## config.mk

```make
export PLATFORM = ihp-sg13g2
export DESIGN_NAME = pc_fetch_sequencer
export DESIGN_NICKNAME = d
export VERILOG_FILES = /design/src/rtl/cpu_ctrl_pkg.sv /design/src/rtl/fetch_timer.sv /design/src/rtl/pc_fetch_sequencer.sv
export SDC_FILE = /design/constraint.sdc
export NUM_CORES = 1
export LEC_CHECK = 0
export BUFFER_PORTS_ARGS = -buffer_cell sg13g2_buf_2
export CORE_MARGIN = 18
export CORE_UTILIZATION = 26
export CTS_CLUSTER_SIZE = 7
export DETAILED_ROUTE_END_ITERATION = 8
export HOLD_SLACK_MARGIN = 0.02
export PLACE_DENSITY_LB_ADDON = 0.12
export SYNTH_ARGS = -nofsm -noshare
export SYNTH_HDL_FRONTEND = slang
export SYNTH_HIERARCHICAL = 1
export SYNTH_SLANG_ARGS = --single-unit
```

## constraint.sdc

```tcl
create_clock -name clk -period 1.8 [get_ports clk]
set_input_delay 0.36 -clock clk [delete_from_list [all_inputs] [get_ports clk]]
set_output_delay 0.36 -clock clk [all_outputs]
set_load 0.005 [all_outputs]
```

## src/rtl/cpu_ctrl_pkg.sv

```systemverilog
// Shared control-unit definitions: FSM state encodings, address width and
// PC step. The debug and control units decode the same state codes, so the
// numeric values here are fixed and must not be reordered.
package cpu_ctrl_pkg;

    localparam int unsigned ADDR_W = 32;

    // Sequential instructions are one 32-bit word apart.
    localparam logic [ADDR_W-1:0] PC_STEP = 32'd4;

    // Raw 3-bit encodings, usable by blocks that only see the debug bus.
    localparam logic [2:0] ST_IDLE   = 3'd0;
    localparam logic [2:0] ST_FETCH  = 3'd1;
    localparam logic [2:0] ST_WAIT   = 3'd2;
    localparam logic [2:0] ST_DECODE = 3'd3;
    localparam logic [2:0] ST_EXEC   = 3'd4;
    localparam logic [2:0] ST_HALTED = 3'd5;
    localparam logic [2:0] ST_FAULT  = 3'd6;

    typedef enum logic [2:0] {
        S_IDLE   = ST_IDLE,
        S_FETCH  = ST_FETCH,
        S_WAIT   = ST_WAIT,
        S_DECODE = ST_DECODE,
        S_EXEC   = ST_EXEC,
        S_HALTED = ST_HALTED,
        S_FAULT  = ST_FAULT
    } seq_state_e;

    // Instruction addresses are always word aligned; the low two bits of
    // any externally supplied address are discarded.
    function automatic logic [ADDR_W-1:0] word_align(input logic [ADDR_W-1:0] addr);
        return {addr[ADDR_W-1:2], 2'b00};
    endfunction

    // Sequential successor; wraps modulo 2^32 with no carry-out.
    function automatic logic [ADDR_W-1:0] next_seq_pc(input logic [ADDR_W-1:0] addr);
        return addr + PC_STEP;
    endfunction

endpackage

```

## src/rtl/fetch_timer.sv

```systemverilog
// Wait-state counter for the fetch handshake. Cleared when a fetch is
// launched, counts every WAIT cycle without an acknowledge, and flags the
// cycle in which one more unanswered cycle would reach LIMIT.
module fetch_timer #(
    parameter int unsigned LIMIT = 15,
    parameter int unsigned TW    = $clog2(LIMIT + 1)
) (
    input  logic clk,
    input  logic clr,
    input  logic clear,
    input  logic enable,
    output logic last
);

    logic [TW-1:0] count;

    // Up-counter: clear has priority over enable.
    // NOTE: async reset sits in the sensitivity list; state uses <= so every
    // flop samples the pre-edge values of its neighbours.
    always_ff @(posedge clk or negedge clr) begin
        if (!clr) begin
            count <= '0;
        end else if (clear) begin
            count <= '0;
        end else if (enable) begin
            count <= count + TW'(1);
        end
    end

    // The current WAIT cycle is the LIMIT-th one; no ack now means timeout.
    assign last = (count == TW'(LIMIT - 1));

endmodule

```

## src/rtl/pc_fetch_sequencer.sv

```systemverilog
// Fetch/execute sequencer. Owns the program counter, issues instruction
// fetches over a req/ack handshake, loads the instruction register, hands
// the instruction to execute and applies PC+4 or a redirect afterwards.
// Runs at best one instruction every four cycles:
// FETCH -> WAIT -> DECODE -> EXEC.
module pc_fetch_sequencer
    import cpu_ctrl_pkg::*;
#(
    parameter logic [31:0] RESET_VEC   = 32'h0000_0000,
    parameter int unsigned MEM_TIMEOUT = 15
) (
    input  logic        clk,
    input  logic        clr,
    input  logic        run,
    output logic        mem_req,
    output logic [31:0] mem_addr,
    input  logic        mem_ack,
    input  logic [31:0] mem_rdata,
    output logic [31:0] ir,
    output logic        ir_valid,
    input  logic        exec_done,
    input  logic        halt,
    input  logic        redirect,
    input  logic [31:0] redirect_tgt,
    output logic [31:0] pc,
    output logic        fault,
    output logic [2:0]  state
);

    seq_state_e cur;
    logic       timer_clear;
    logic       timer_en;
    logic       timer_last;

    // Low target bits are deliberately dropped by word_align.
    logic unused_tgt_bits;
    assign unused_tgt_bits = ^redirect_tgt[1:0];

    // Restart the wait count on every fetch launch; count unanswered WAIT cycles.
    assign timer_clear = (cur == S_FETCH);
    assign timer_en    = (cur == S_WAIT) && !mem_ack;

    fetch_timer #(
        .LIMIT (MEM_TIMEOUT)
    ) u_timer (
        .clk    (clk),
        .clr    (clr),
        .clear  (timer_clear),
        .enable (timer_en),
        .last   (timer_last)
    );

    assign state = cur;

    // Sequencer FSM with all outputs registered.
    always_ff @(posedge clk or negedge clr) begin
        if (!clr) begin
            cur      <= S_IDLE;
            // A misaligned reset vector is silently aligned rather than
            // producing a fetch the memory cannot serve.
            pc       <= word_align(RESET_VEC);
            ir       <= '0;
            mem_req  <= 1'b0;
            mem_addr <= '0;
            ir_valid <= 1'b0;
            fault    <= 1'b0;
        end else begin
            // ir_valid is a single-cycle pulse covering the DECODE state.
            ir_valid <= 1'b0;

            case (cur)
                S_IDLE: begin
                    if (run) begin
                        cur <= S_FETCH;
                    end
                end

                S_FETCH: begin
                    mem_addr <= pc;
                    mem_req  <= 1'b1;
                    cur      <= S_WAIT;
                end

                S_WAIT: begin
                    // An ack in the timeout cycle still completes the fetch.
                    if (mem_ack) begin
                        ir       <= mem_rdata;
                        pc       <= next_seq_pc(pc);
                        mem_req  <= 1'b0;
                        ir_valid <= 1'b1;
                        cur      <= S_DECODE;
                    end else if (timer_last) begin
                        mem_req <= 1'b0;
                        fault   <= 1'b1;
                        cur     <= S_FAULT;
                    end
                end

                S_DECODE: begin
                    cur <= S_EXEC;
                end

                S_EXEC: begin
                    // halt/redirect are qualified by exec_done; halt wins.
                    if (exec_done) begin
                        if (halt) begin
                            cur <= S_HALTED;
                        end else begin
                            if (redirect) begin
                                pc <= word_align(redirect_tgt);
                            end
                            cur <= run ? S_FETCH : S_IDLE;
                        end
                    end
                end

                S_HALTED, S_FAULT: begin
                    // Terminal until reset.
                end

                default: begin
                    mem_req <= 1'b0;
                    cur     <= S_IDLE;
                end
            endcase
        end
    end

endmodule

```

Yosys cells after proc, flatten, opt, wreduce, memory -nomap -nowiden
Index checks and enable logic that the tools add are counted.
{"block": "word_totals", "register_bits": 106, "out_inout_bits": 102, "word_cells": 57}
{"block": "classes", "add_sub_neg": 2, "n_eq_ne": 13, "muxes": 19, "bitwise": 3, "reduce_logical": 12}
{"cell": "$mux W32", "count": 4}
{"cell": "$pmux W32 S2", "count": 1}
{"cell": "$add A32 B3 Y32 const B", "count": 1}
{"cell": "$pmux W3 S6", "count": 1}
{"cell": "$mux W3", "count": 5}
{"cell": "$ne A2 B2 Y1 const B", "count": 5}
{"cell": "$eq A3 B3 Y1 const B", "count": 3}
{"cell": "$mux W4", "count": 2}
{"cell": "$eq A3 B2 Y1 const B", "count": 2}
{"cell": "$mux W1", "count": 5}
{"cell": "$reduce_and A5 Y1", "count": 1}
{"cell": "$reduce_or A5 Y1", "count": 1}
{"cell": "$add A4 B1 Y4 const B", "count": 1}
{"cell": "$eq A4 B4 Y1 const B", "count": 1}
{"cell": "$reduce_and A2 Y1", "count": 2}
{"cell": "$reduce_and A4 Y1", "count": 1}
{"cell": "$reduce_bool A2 Y1", "count": 2}
{"cell": "$eq A3 B1 Y1 const B", "count": 1}
{"cell": "$logic_not A3 Y1", "count": 1}
{"cell": "$ne A3 B3 Y1 const B", "count": 1}
{"cell": "$not A1 Y1", "count": 3}
{"cell": "$pmux W1 S3", "count": 1}
{"cell": "$reduce_and A3 Y1", "count": 1}
{"cell": "$reduce_or A2 Y1", "count": 1}
{"cell": "other kinds (2)", "count": 2}

Logic depth before layout (Yosys ltp)
Gate-level depths: netlist of run 1.
{"block": "logic_depth", "depth_word": 4, "mapped_depth": 9, "depth_no_buf": 6}

By module
The synthesis of run 1 kept the hierarchy.
{"module": "pc_fetch_sequencer", "n_inst": 1, "cells_each": 422, "area_per_inst_um2": 8563.7, "seq_area_each_um2": 4800.9}
{"module": "fetch_timer", "n_inst": 1, "cells_each": 17, "area_per_inst_um2": 330.2, "seq_area_each_um2": 196.0}

Least setup slack after synthesis of run 1
Ideal clock, no wire load.
{"block": "synth_timing", "path_type": "flip-flop to flip-flop", "from": "reg pc[2]", "to": "reg pc[27]", "setup_ns": 0.138, "arrival_ns": 1.138, "t_required_ns": 1.662, "setup_slack_ns": 0.524, "stages_incl_launch_ff": 9, "period_less_slack_ns": 1.276, "cell_sequence": "dfrbpq_1 > buf_16 > and4_1 > buf_8 > nand4_1 > buf_4 > nor3_2 > nand4_1 > a221oi_1"}
{"block": "synth_via", "elab_chain_len": 3}
{"item": "start, declared", "line_no": "pc_fetch_sequencer.sv:25", "rtl": "output logic [31:0] pc,"}
{"item": "start signal, assigned", "line_no": "pc_fetch_sequencer.sv:61", "rtl": "pc <= word_align(RESET_VEC);"}
{"item": "start signal, assigned", "line_no": "pc_fetch_sequencer.sv:88", "rtl": "pc <= next_seq_pc(pc);"}
{"item": "start signal, assigned", "line_no": "pc_fetch_sequencer.sv:110", "rtl": "pc <= word_align(redirect_tgt);"}
{"item": "$add A32 B3 Y32", "line_no": "cpu_ctrl_pkg.sv:38", "rtl": "return addr + PC_STEP;"}
{"item": "$mux W32", "line_no": "pc_fetch_sequencer.sv:86", "rtl": "if (mem_ack) begin"}
{"item": "$pmux W32 S2", "line_no": "pc_fetch_sequencer.sv:71", "rtl": "case (cur)"}
No other way between the ends. The select of a mux whose other input is x is not followed.
A chain may end at the register's enable or synchronous reset.

Final worst setup path of run 1
{"block": "layout_timing", "from": "reg pc[14]", "to": "reg pc[29]"}
Same word-level chain as after synthesis.

==> results of run 1 <==
## metrics by stage
stage	hold slack (ps)	total power, mW
after floorplan	272.8	3.097
after CTS	222.7	5.275
after global routing	215.3	5.374
final	245.8	5.217
after detailed placement	290.5	3.194
after global placement	286.9	3.193
## cells in the final DEF (no fill, tap or decap), types with 2 or more instances in the layout
| cell | netlist | layout |
|---|---|---|
| buf_2 | 7 | 173 |
| dfrbpq_1 | 102 | 102 |
| mux2_1 | 61 | 61 |
| buf_1 | 19 | 59 |
| o21ai_1 | 44 | 44 |
| inv_1 | 16 | 26 |
| a21oi_1 | 24 | 24 |
| nor2_1 | 21 | 21 |
| nand3_1 | 18 | 18 |
| nand2_1 | 16 | 16 |
| buf_16 | 1 | 16 |
| nand4_1 | 11 | 11 |
| a21o_1 | 10 | 10 |
| and3_1 | 10 | 10 |
| a22oi_1 | 8 | 8 |
| nor3_1 | 8 | 8 |
| a221oi_1 | 6 | 6 |
| and4_1 | 5 | 5 |
| nor4_1 | 5 | 5 |
| nor4_2 | 4 | 4 |
| nand2b_1 | 4 | 4 |
| and2_1 | 4 | 4 |
| tielo | 1 | 4 |
| nor2b_1 | 3 | 3 |
| nor3_2 | 3 | 3 |
| or4_1 | 3 | 3 |
| xor2_1 | 3 | 3 |
| nand2b_2 | 2 | 2 |
| or2_1 | 2 | 2 |
| or3_1 | 2 | 2 |
## worst max path at each step
stage / slack [ps] / to / from
final: 250 / pc[29]$_DFFE_PN0P_ / pc[14]$_DFFE_PN0P_
after global routing: 110 / pc[26]$_DFFE_PN0P_ / pc[14]$_DFFE_PN0P_
after CTS: 260 / pc[26]$_DFFE_PN0P_ / pc[14]$_DFFE_PN0P_
after detailed placement: 270 / pc[29]$_DFFE_PN0P_ / pc[14]$_DFFE_PN0P_
after global placement: 290 / pc[29]$_DFFE_PN0P_ / pc[15]$_DFFE_PN0P_
after floorplan: 520 / pc[27]$_DFFE_PN0P_ / pc[2]$_DFFE_PN0P_
## Yosys cell counts
master and n:
buf_8 4, nor2b_1 3, nand3b_1 1, buf_16 1, buf_1 19, nor4_2 4, nor2_1 21, and2_1 4
or3_1 2, a21oi_1 24, or2_2 1, and4_1 5, tielo 1, mux2_2 1, xor2_1 3, a221oi_1 6
nor4_1 5, or2_1 2, dfrbpq_1 102, a21o_1 10, mux2_1 61, nand3_1 18, or4_1 3, nor2_2 1
nand2b_2 2, buf_4 6, a22oi_1 8, inv_1 16, nand2b_1 4, nor3_1 8, inv_2 1, xnor2_1 1
and3_1 10, nand4_1 11, nor3_2 3, nand2_1 16, buf_2 7, o21ai_1 44
## metal layers
metal	track usage, %	share of wire (%)	vias up
Metal4	0	0.43	2
Metal2	13.51	48	1841
Metal3	10.68	51	31
Metal5	0	0.018	-
Metal1	-	-	2087
## cells by family (layout without fill, tap and decap cells)
logic type,Yosys count,count (layout),share of synthesized area [%]
other cells,1,4,0.08160
buf+inv,54,276,5.875
flops,102,102,56.18
mux,62,62,12.67
xor+xnor,4,4,0.6528
simple gates,124,124,14.22
compound gates,92,92,10.32
## power by group
group	switching (mW)	total, mW	internal, mW
clock	0.703	2.05	1.35
sequential	0.00881	3.05	3.04
combinational	0.0607	0.115	0.0542
## layout make-up
| type | count | area [sq um] |
|---|---|---|
| multi-input cells | 282 | 3368 |
| inverters | 17 | 94.35 |
| clock buffers | 17 | 749.3 |
| tie cells | 4 | 29.03 |
| repair buffers | 232 | 1998 |
| flip-flops and latches | 102 | 4997 |
| fillers | 2177 | 22150 |
| clock inverters | 10 | 54.43 |
## state kept, by name, indices dropped and copies added (netlist names)
register	cells
mem_req	1
u_timer/count	4
mem_addr	30
state	3
fault	1
ir	32
pc	30
ir_valid	1
## worst max-delay path, cell delays in order (launching register included)
cell and delay, ps:
dfrbpq_1 260, and3_1 240, nand4_1 220, buf_1 220, nor4_1 230, o21ai_1 100
a221oi_1 140
==> reports/results.ini, run 1 <==
[run_status]
outcome = finished with violations
violations = max-fanout violations

[floorplan]
die_y_um = 221.0
die_area_sq_um = 48820
core_sq_um = 33440
ios = 173
tap_cells = 0
num_rows = 48
die_x_um = 221.0
start_util_pct = 26.60

[clocking]
clock-root-buffer = buf_8
cts_setup_buffers = 0
clkTransAtPathRegs_ps = 30
cts_sinks = 102
clockBufferDepth = 2
ctsHtreeMaxLevel = 4
cts_tree = done
clk_latency_ps = 300
cts_hold_buf = 0
cts-buffers-inserted = 17
ctsResizeCount = 0

[hold_path]
holdCritPathClass = in2reg
min_path_cells = 3
holdCritStartpoint = redirect_tgt[20]
hold_end = pc[20]$_DFFE_PN0P_

[finish]
drive_above_1_share_pct = 30.57
synthToLayoutAreaGrowth_pct = 26.93
fin_nets = 727
finish.utilization_pct = 33.76
stdcell_count = 664
n_antenna_cell = 0
finalInstanceArea_sq_um = 11290

[sta]
final_max_slew_viol_count = 0
fanout_violations = 1
hold_viol = 0
post-route-period-util_pct = 86.10
slew_headroom_pct = 86.45
period_minus_slack_ps = 1550
finalSetupTns_ps = 0
worstMarginPinSlew_ps = 339.8
rsz0062_at_grt = no
setup_slack_ps = 250.3
setup_viol = 0
finClkSkew_ps = 4.039
fmax_mhz = 645.3

[drt]
route.detailed.drc = 0
dr.first_iter.drc_count = 213
dr.pass1.iters = 4
wl_per_cell_um = 32.99
routed_via_density = 5.965
ant_nets = 0
wl_metal2_mm = 10.58
dr_wl_metal3_mm = 11.22
metal4WireLength_um = 95
routed_wirelength_mm = 21.90
via_count = 3961

[global_routing]
grt_pass1_vias = 4240
track_usage_pct = 5.987
antenna_found_initial = 0
overflow = 0
grt_pass1_wl_mm = 32.36
grt_max_degree = 17

[yosys]
syn_inst = 439
ys_warn_count = 4
yosys-top-cells-area = dfrbpq_1, mux2_1, o21ai_1
ys_types = 38
synth_top_cell_by_area = dfrbpq_1
netlist.area_leader.share_pct = 56.18
ys_ff_latch = 102
syn_area_sq_um = 8894
syn_area_per_cell_sq_um = 20.26
synth_seq_area_share_pct = 56.18

[power_and_ir_drop]
ir_worst_vdd_mv = 3.282
power_density_nw_per_um2 = 462.1
p_leak_nw = 1448

[critical_path]
endpoint_kind = flip-flop
required_ps = 1960
crit_path_start_kind = flip-flop
arrival_ps = 1700
path_class = reg2reg
ff2ff_path_depth = 6
r2r_start = pc[14]$_DFFE_PN0P_
rr_endpoint = pc[29]$_DFFE_PN0P_
cp_max_fo = 8
reg2reg_setup_slack_ps = 250

[place]
dp.cells = 637
numPortBuffers = 166
place_congestion = 0.5472
place_area_sq_um = 10490
dp_slack_ps = 270.4
detailed_place_hpwl_mm = 17.50

[job]
maxCapViolCount = 0

Note: power is estimated with default switching activity, not from simulation.
==> inputs of run 2 (changes only) <==
--- a/config.mk
+++ b/config.mk
@@ -6,7 +6,6 @@
 export NUM_CORES = 1
 export LEC_CHECK = 0
 export BUFFER_PORTS_ARGS = -buffer_cell sg13g2_buf_2
-export CORE_MARGIN = 18
 export CORE_UTILIZATION = 26
 export CTS_CLUSTER_SIZE = 7
 export DETAILED_ROUTE_END_ITERATION = 8
==> reports/results.ini, run 2 (synthesis gave the netlist of run 1 again) <==
[critical_path]
crit_chain = and3_1, nand4_1, buf_1, nor4_1, o21ai_1, a221oi_1
cp_max_fo = 6
critPathLaunch = pc[15]$_DFFE_PN0P_
endpoint_kind = flip-flop
arrival_ps = 1640
max_stage_delay_ps = 250
crit_path_start_kind = flip-flop
r2r_start = pc[15]$_DFFE_PN0P_
ff2ff_path_depth = 6
path_class = reg2reg
required_ps = 1950
rr_endpoint = pc[29]$_DFFE_PN0P_
cp_slowest_cell = nand4_1
reg2reg_setup_slack_ps = 310

[global_routing]
track_usage_pct = 6.035
grt_pass1_vias = 4287
grt_pass1_wl_mm = 32.41
grt_max_degree = 17
antenna_found_initial = 0
overflow = 0

[sta]
post-route-period-util_pct = 82.75
hold_viol = 0
setup_viol = 0
rsz0062_at_grt = no
fanout_violations = 1
finClkSkew_ps = 14.77
hold_ws_ps = 247.6
worstMarginPinSlew_ps = 380.8
finalSetupTns_ps = 0
period_minus_slack_ps = 1489
slew_headroom_pct = 84.81
final_max_slew_viol_count = 0
fmax_mhz = 671.4

[floorplan]
core_sq_um = 33440
start_util_pct = 26.60
ios = 173
die_area_sq_um = 48380
num_rows = 48
die_x_um = 220.0
die_y_um = 220.0
tap_cells = 0

[finish]
drive_above_1_share_pct = 30.77
largest_reg_flops = 32
n_antenna_cell = 0
synthToLayoutAreaGrowth_pct = 27.32
largest_registers = ir (32), mem_addr (30), pc (30)
layout_common_cells = buf_2, dfrbpq_1, mux2_1, buf_1, o21ai_1
largest-register = ir
layout_commonest_cell = buf_2
fillers = 2168
fin_nets = 726

[clocking]
ctsHtreeMaxLevel = 4
cts-buffers-inserted = 17
clk_latency_ps = 310
clockBufferDepth = 2
cts_tree = done
cts_hold_buf = 0
clkTransAtPathRegs_ps = 30
ctsResizeCount = 0
clock-root-buffer = buf_8
cts_sinks = 102
cts_setup_buffers = 0

[power_and_ir_drop]
switching_power_mw = 0.7602
power_frac_seq_pct = 58.6
swShare_pct = 14.61
power_density_nw_per_um2 = 459.7
power_frac_comb_pct = 2.2
intPower_mw = 4.443
p_leak_nw = 1450
ir_worst_vdd_mv = 5.977
p_clk_share_pct = 39.2

[drt]
route.detailed.drc = 0
ant_nets = 0
routed_via_density = 6.042
routed_wirelength_mm = 21.92
dr.first_iter.drc_count = 164
via_count = 4006
wl_per_cell_um = 33.06
dr.pass1.iters = 4

[hold_path]
hold_end = pc[20]$_DFFE_PN0P_
holdCritStartpoint = redirect_tgt[20]
min_path_cells = 3
holdCritPathClass = in2reg

[run_status]
outcome = finished with violations
violations = max-fanout violations

[job]
maxCapViolCount = 0

[place]
detailed_place_hpwl_mm = 17.63
numPortBuffers = 166
place_congestion = 0.5303

[run 2: cell types whose count changed in the layout (fill, tap and decap cells not counted)]
| cell | delta |
|---|---|
| buf_4 | +2 |
| buf_8 | +2 |
| buf_2 | -3 |
| buf_1 | -2 |
[run 2: layout make-up]
cell class | instances | area [sq um] | area share, %
Clock buffer | 17 | 749.3 | 6.618
Clock inverter | 10 | 54.43 | 0.4807
Inverter | 17 | 94.35 | 0.8332
Multi-Input combinational cell | 282 | 3368 | 29.74
Sequential cell | 102 | 4997 | 44.13
Tie cell | 4 | 29.03 | 0.2564
Timing Repair Buffer | 231 | 2032 | 17.95
[run 2: worst max-delay path by stage]
stage	slack (ps)	cells after the start	endpoint
final	310	6	pc[29]$_DFFE_PN0P_
after floorplan	520	8	pc[27]$_DFFE_PN0P_
after detailed placement	330	6	pc[31]$_DFFE_PN0P_
after global routing	140	6	pc[29]$_DFFE_PN0P_
after global placement	340	8	pc[8]$_DFFE_PN0P_
after CTS	310	6	pc[29]$_DFFE_PN0P_
[run 2: critical path, delay by kind of cell (launching register included)]
family	cells	cell delay, ps
AO/OA/AOI/OAI	2	240
buffers and inverters	1	220
flip-flops	1	240
AND/OR/NAND/NOR	3	640
[run 2: per-layer routing]
layer   up-vias  share of wire [%]  global-route usage, %  routed length [um]
Metal3       52                 51                  10.87               11270
Metal1     2088                  -                      -                   -
Metal5        -                  0                      0                   0
Metal4        0                1.0                      0                 219
Metal2     1866                 48                  13.47               10430
[run 2: power by group through the flow]
stage / Sequential (mW) / Clock (mW) / Combinational, mW
floorplan: 3.08 / 0 / 0.0193
global placement: 3.08 / 0 / 0.116
detailed placement: 3.08 / 0 / 0.117
CTS: 3.05 / 2.09 / 0.117
global route: 3.05 / 2.18 / 0.127
finish: 3.05 / 2.04 / 0.115
[run 2: through the flow]
stage | cells | area, sq um | util (%) | setup WS, ps | total power [mW]
2_1_floorplan | 442 | 8916 | - | 523.5 | 3.097
3_3_place_gp | 636 | 10520 | 31.46 | 343.0 | 3.193
3_5_place_dp | 636 | 10520 | 31.46 | 326.0 | 3.195
4_1_cts | 663 | 11320 | 33.86 | 309.8 | 5.253
5_1_grt | 663 | 11320 | 33.86 | 140.8 | 5.358
6_report | 663 | 11320 | 33.86 | 310.5 | 5.205
==> inputs of run 3 (changes only) <==
==> constraint.sdc (replaced) <==
create_clock -name clk -period 1.3 [get_ports clk]
set_input_delay 0.26 -clock clk [delete_from_list [all_inputs] [get_ports clk]]
set_output_delay 0.26 -clock clk [all_outputs]
set_load 0.005 [all_outputs]
==> reports/results.ini, run 3 (synthesis gave the netlist of run 1 again) <==
[finish]
largest_registers = ir (32), mem_addr (30), pc (30)
finish.utilization_pct = 35.10
largest_reg_flops = 32
largest-register = ir
fin_nets = 761
n_antenna_cell = 0
layout_common_cells = buf_2, dfrbpq_1, buf_1, mux2_1, o21ai_1
synthToLayoutAreaGrowth_pct = 31.97
drive_above_1_share_pct = 33.95
stdcell_count = 698
layout_commonest_cell = buf_2

[power_and_ir_drop]
power_density_nw_per_um2 = 616.9
intPower_mw = 6.158
swShare_pct = 14.94
p_clk_share_pct = 39.4
power_frac_seq_pct = 58.3
ir_worst_vdd_mv = 6.331
power_frac_comb_pct = 2.3
switching_power_mw = 1.082
p_leak_nw = 1421
finalPower_mw = 7.241

[drt]
metal4WireLength_um = 223
routed_via_density = 5.868
dr_wl_metal3_mm = 11.56
route.detailed.drc = 0
dr.pass1.iters = 5
via_count = 4096
routed_wirelength_mm = 22.51
dr.first_iter.drc_count = 227
wl_metal2_mm = 10.72
wl_per_cell_um = 32.25
ant_nets = 0

[sta]
worstMarginPinSlew_ps = 244.5
hold_ws_ps = 141.3
post-route-period-util_pct = 94.27
hold_viol = 0
fanout_violations = 1
slew_headroom_pct = 90.25
setup_viol = 0
finClkSkew_ps = 7.540
finalSetupTns_ps = 0
final_max_slew_viol_count = 0
period_minus_slack_ps = 1226
fmax_mhz = 816.0

[clocking]
cts_sinks = 102
cts_tree = done
cts-buffers-inserted = 17
clock-root-buffer = buf_8
clk_latency_ps = 300
ctsHtreeMaxLevel = 4
clockBufferDepth = 2
clkTransAtPathRegs_ps = 30

[floorplan]
die_x_um = 220.0
tap_cells = 0
start_util_pct = 26.60
core_sq_um = 33440
die_y_um = 220.0
die_area_sq_um = 48380
num_rows = 48
ios = 173

[place]
place_congestion = 0.5337
numPortBuffers = 166
dp.cells = 665
detailed_place_hpwl_mm = 18.06

[critical_path]
arrival_ps = 1410
reg2reg_setup_slack_ps = 70
cp_max_fo = 6
r2r_start = pc[2]$_DFFE_PN0P_
path_class = reg2reg
ff2ff_path_depth = 7
required_ps = 1480
rr_endpoint = pc[22]$_DFFE_PN0P_
endpoint_kind = flip-flop
crit_path_start_kind = flip-flop

[hold_path]
hold_end = pc[21]$_DFFE_PN0P_
holdCritStartpoint = redirect_tgt[21]
holdCritPathClass = in2reg
min_path_cells = 3

[run_status]
violations = max-fanout violations
outcome = finished with violations

[global_routing]
track_usage_pct = 6.194
antenna_found_initial = 0
grt_max_degree = 17
grt_pass1_vias = 4429
overflow = 0
grt_pass1_wl_mm = 33.13

[job]
maxCapViolCount = 0

## run 3: changes by cell type in the layout (fill, tap and decap cells not counted), moves of 3 or more
cell	previous run	this run
buf_2	170	186
buf_4	2	5
dfrbpq_2	0	3
dfrbpq_1	102	99
buf_8	3	8
buf_1	57	68
## run 3: routing by layer
metal | GRT usage, % | share of wire (%)
Metal5 | 0 | 0.031
Metal2 | 13.65 | 48
Metal4 | 0 | 0.99
Metal3 | 11.29 | 51
## run 3: worst max-delay path, stage by stage (launching register included)
cell and delay, ps:
dfrbpq_2 190, and4_2 210, nand4_1 140, buf_4 130
buf_8 90, or2_2 130, o21ai_1 90, and3_1 130
## run 3: cell type report
type / count / area (sq um)
Clock buffer: 17 / 749.3
Clock inverter: 10 / 54.43
Fill cell: 2190 / 21710
Inverter: 17 / 94.35
Multi-Input combinational cell: 282 / 3389
Sequential cell: 102 / 5002
Tie cell: 4 / 29.03
Timing Repair Buffer: 266 / 2419
## run 3: metrics by stage
stage	worst slack (ps)	area, sq um
5_1_grt	-23.40	11740
3_3_place_gp	26.05	10830
2_1_floorplan	23.54	8916
6_report	74.48	11740
4_1_cts	5.523	11640
3_5_place_dp	20.70	10830
## run 3: what timing repair did
item,in CTS,in global routing
hold buffers,0,0
gates resized for setup,1,17
cloned,0,0
pin swaps,0,11
setup buffers,0,6
setup endpoints to repair,1,25
## run 3: how the worst max path moves through the flow
stage                         startpoint            endpoint
detailed placement               mem_ack  pc[31]$_DFFE_PN0P_
global placement                 mem_ack  pc[31]$_DFFE_PN0P_
floorplan              pc[2]$_DFFE_PN0P_  pc[27]$_DFFE_PN0P_
CTS                 state[0]$_DFFE_PN0P_  ir[21]$_DFFE_PN0P_
finish                 pc[2]$_DFFE_PN0P_  pc[22]$_DFFE_PN0P_
global route           pc[9]$_DFFE_PN0P_  pc[11]$_DFFE_PN0P_
## run 3: power by group through the flow
| stage | Combinational, mW | Sequential (mW) | Clock, mW |
|---|---|---|---|
| 2_1_floorplan | 0.0267 | 4.26 | 0 |
| 3_3_place_gp | 0.170 | 4.26 | 0 |
| 3_5_place_dp | 0.172 | 4.26 | 0 |
| 4_1_cts | 0.173 | 4.22 | 2.94 |
| 5_1_grt | 0.188 | 4.22 | 3.05 |
| 6_report | 0.169 | 4.22 | 2.85 |
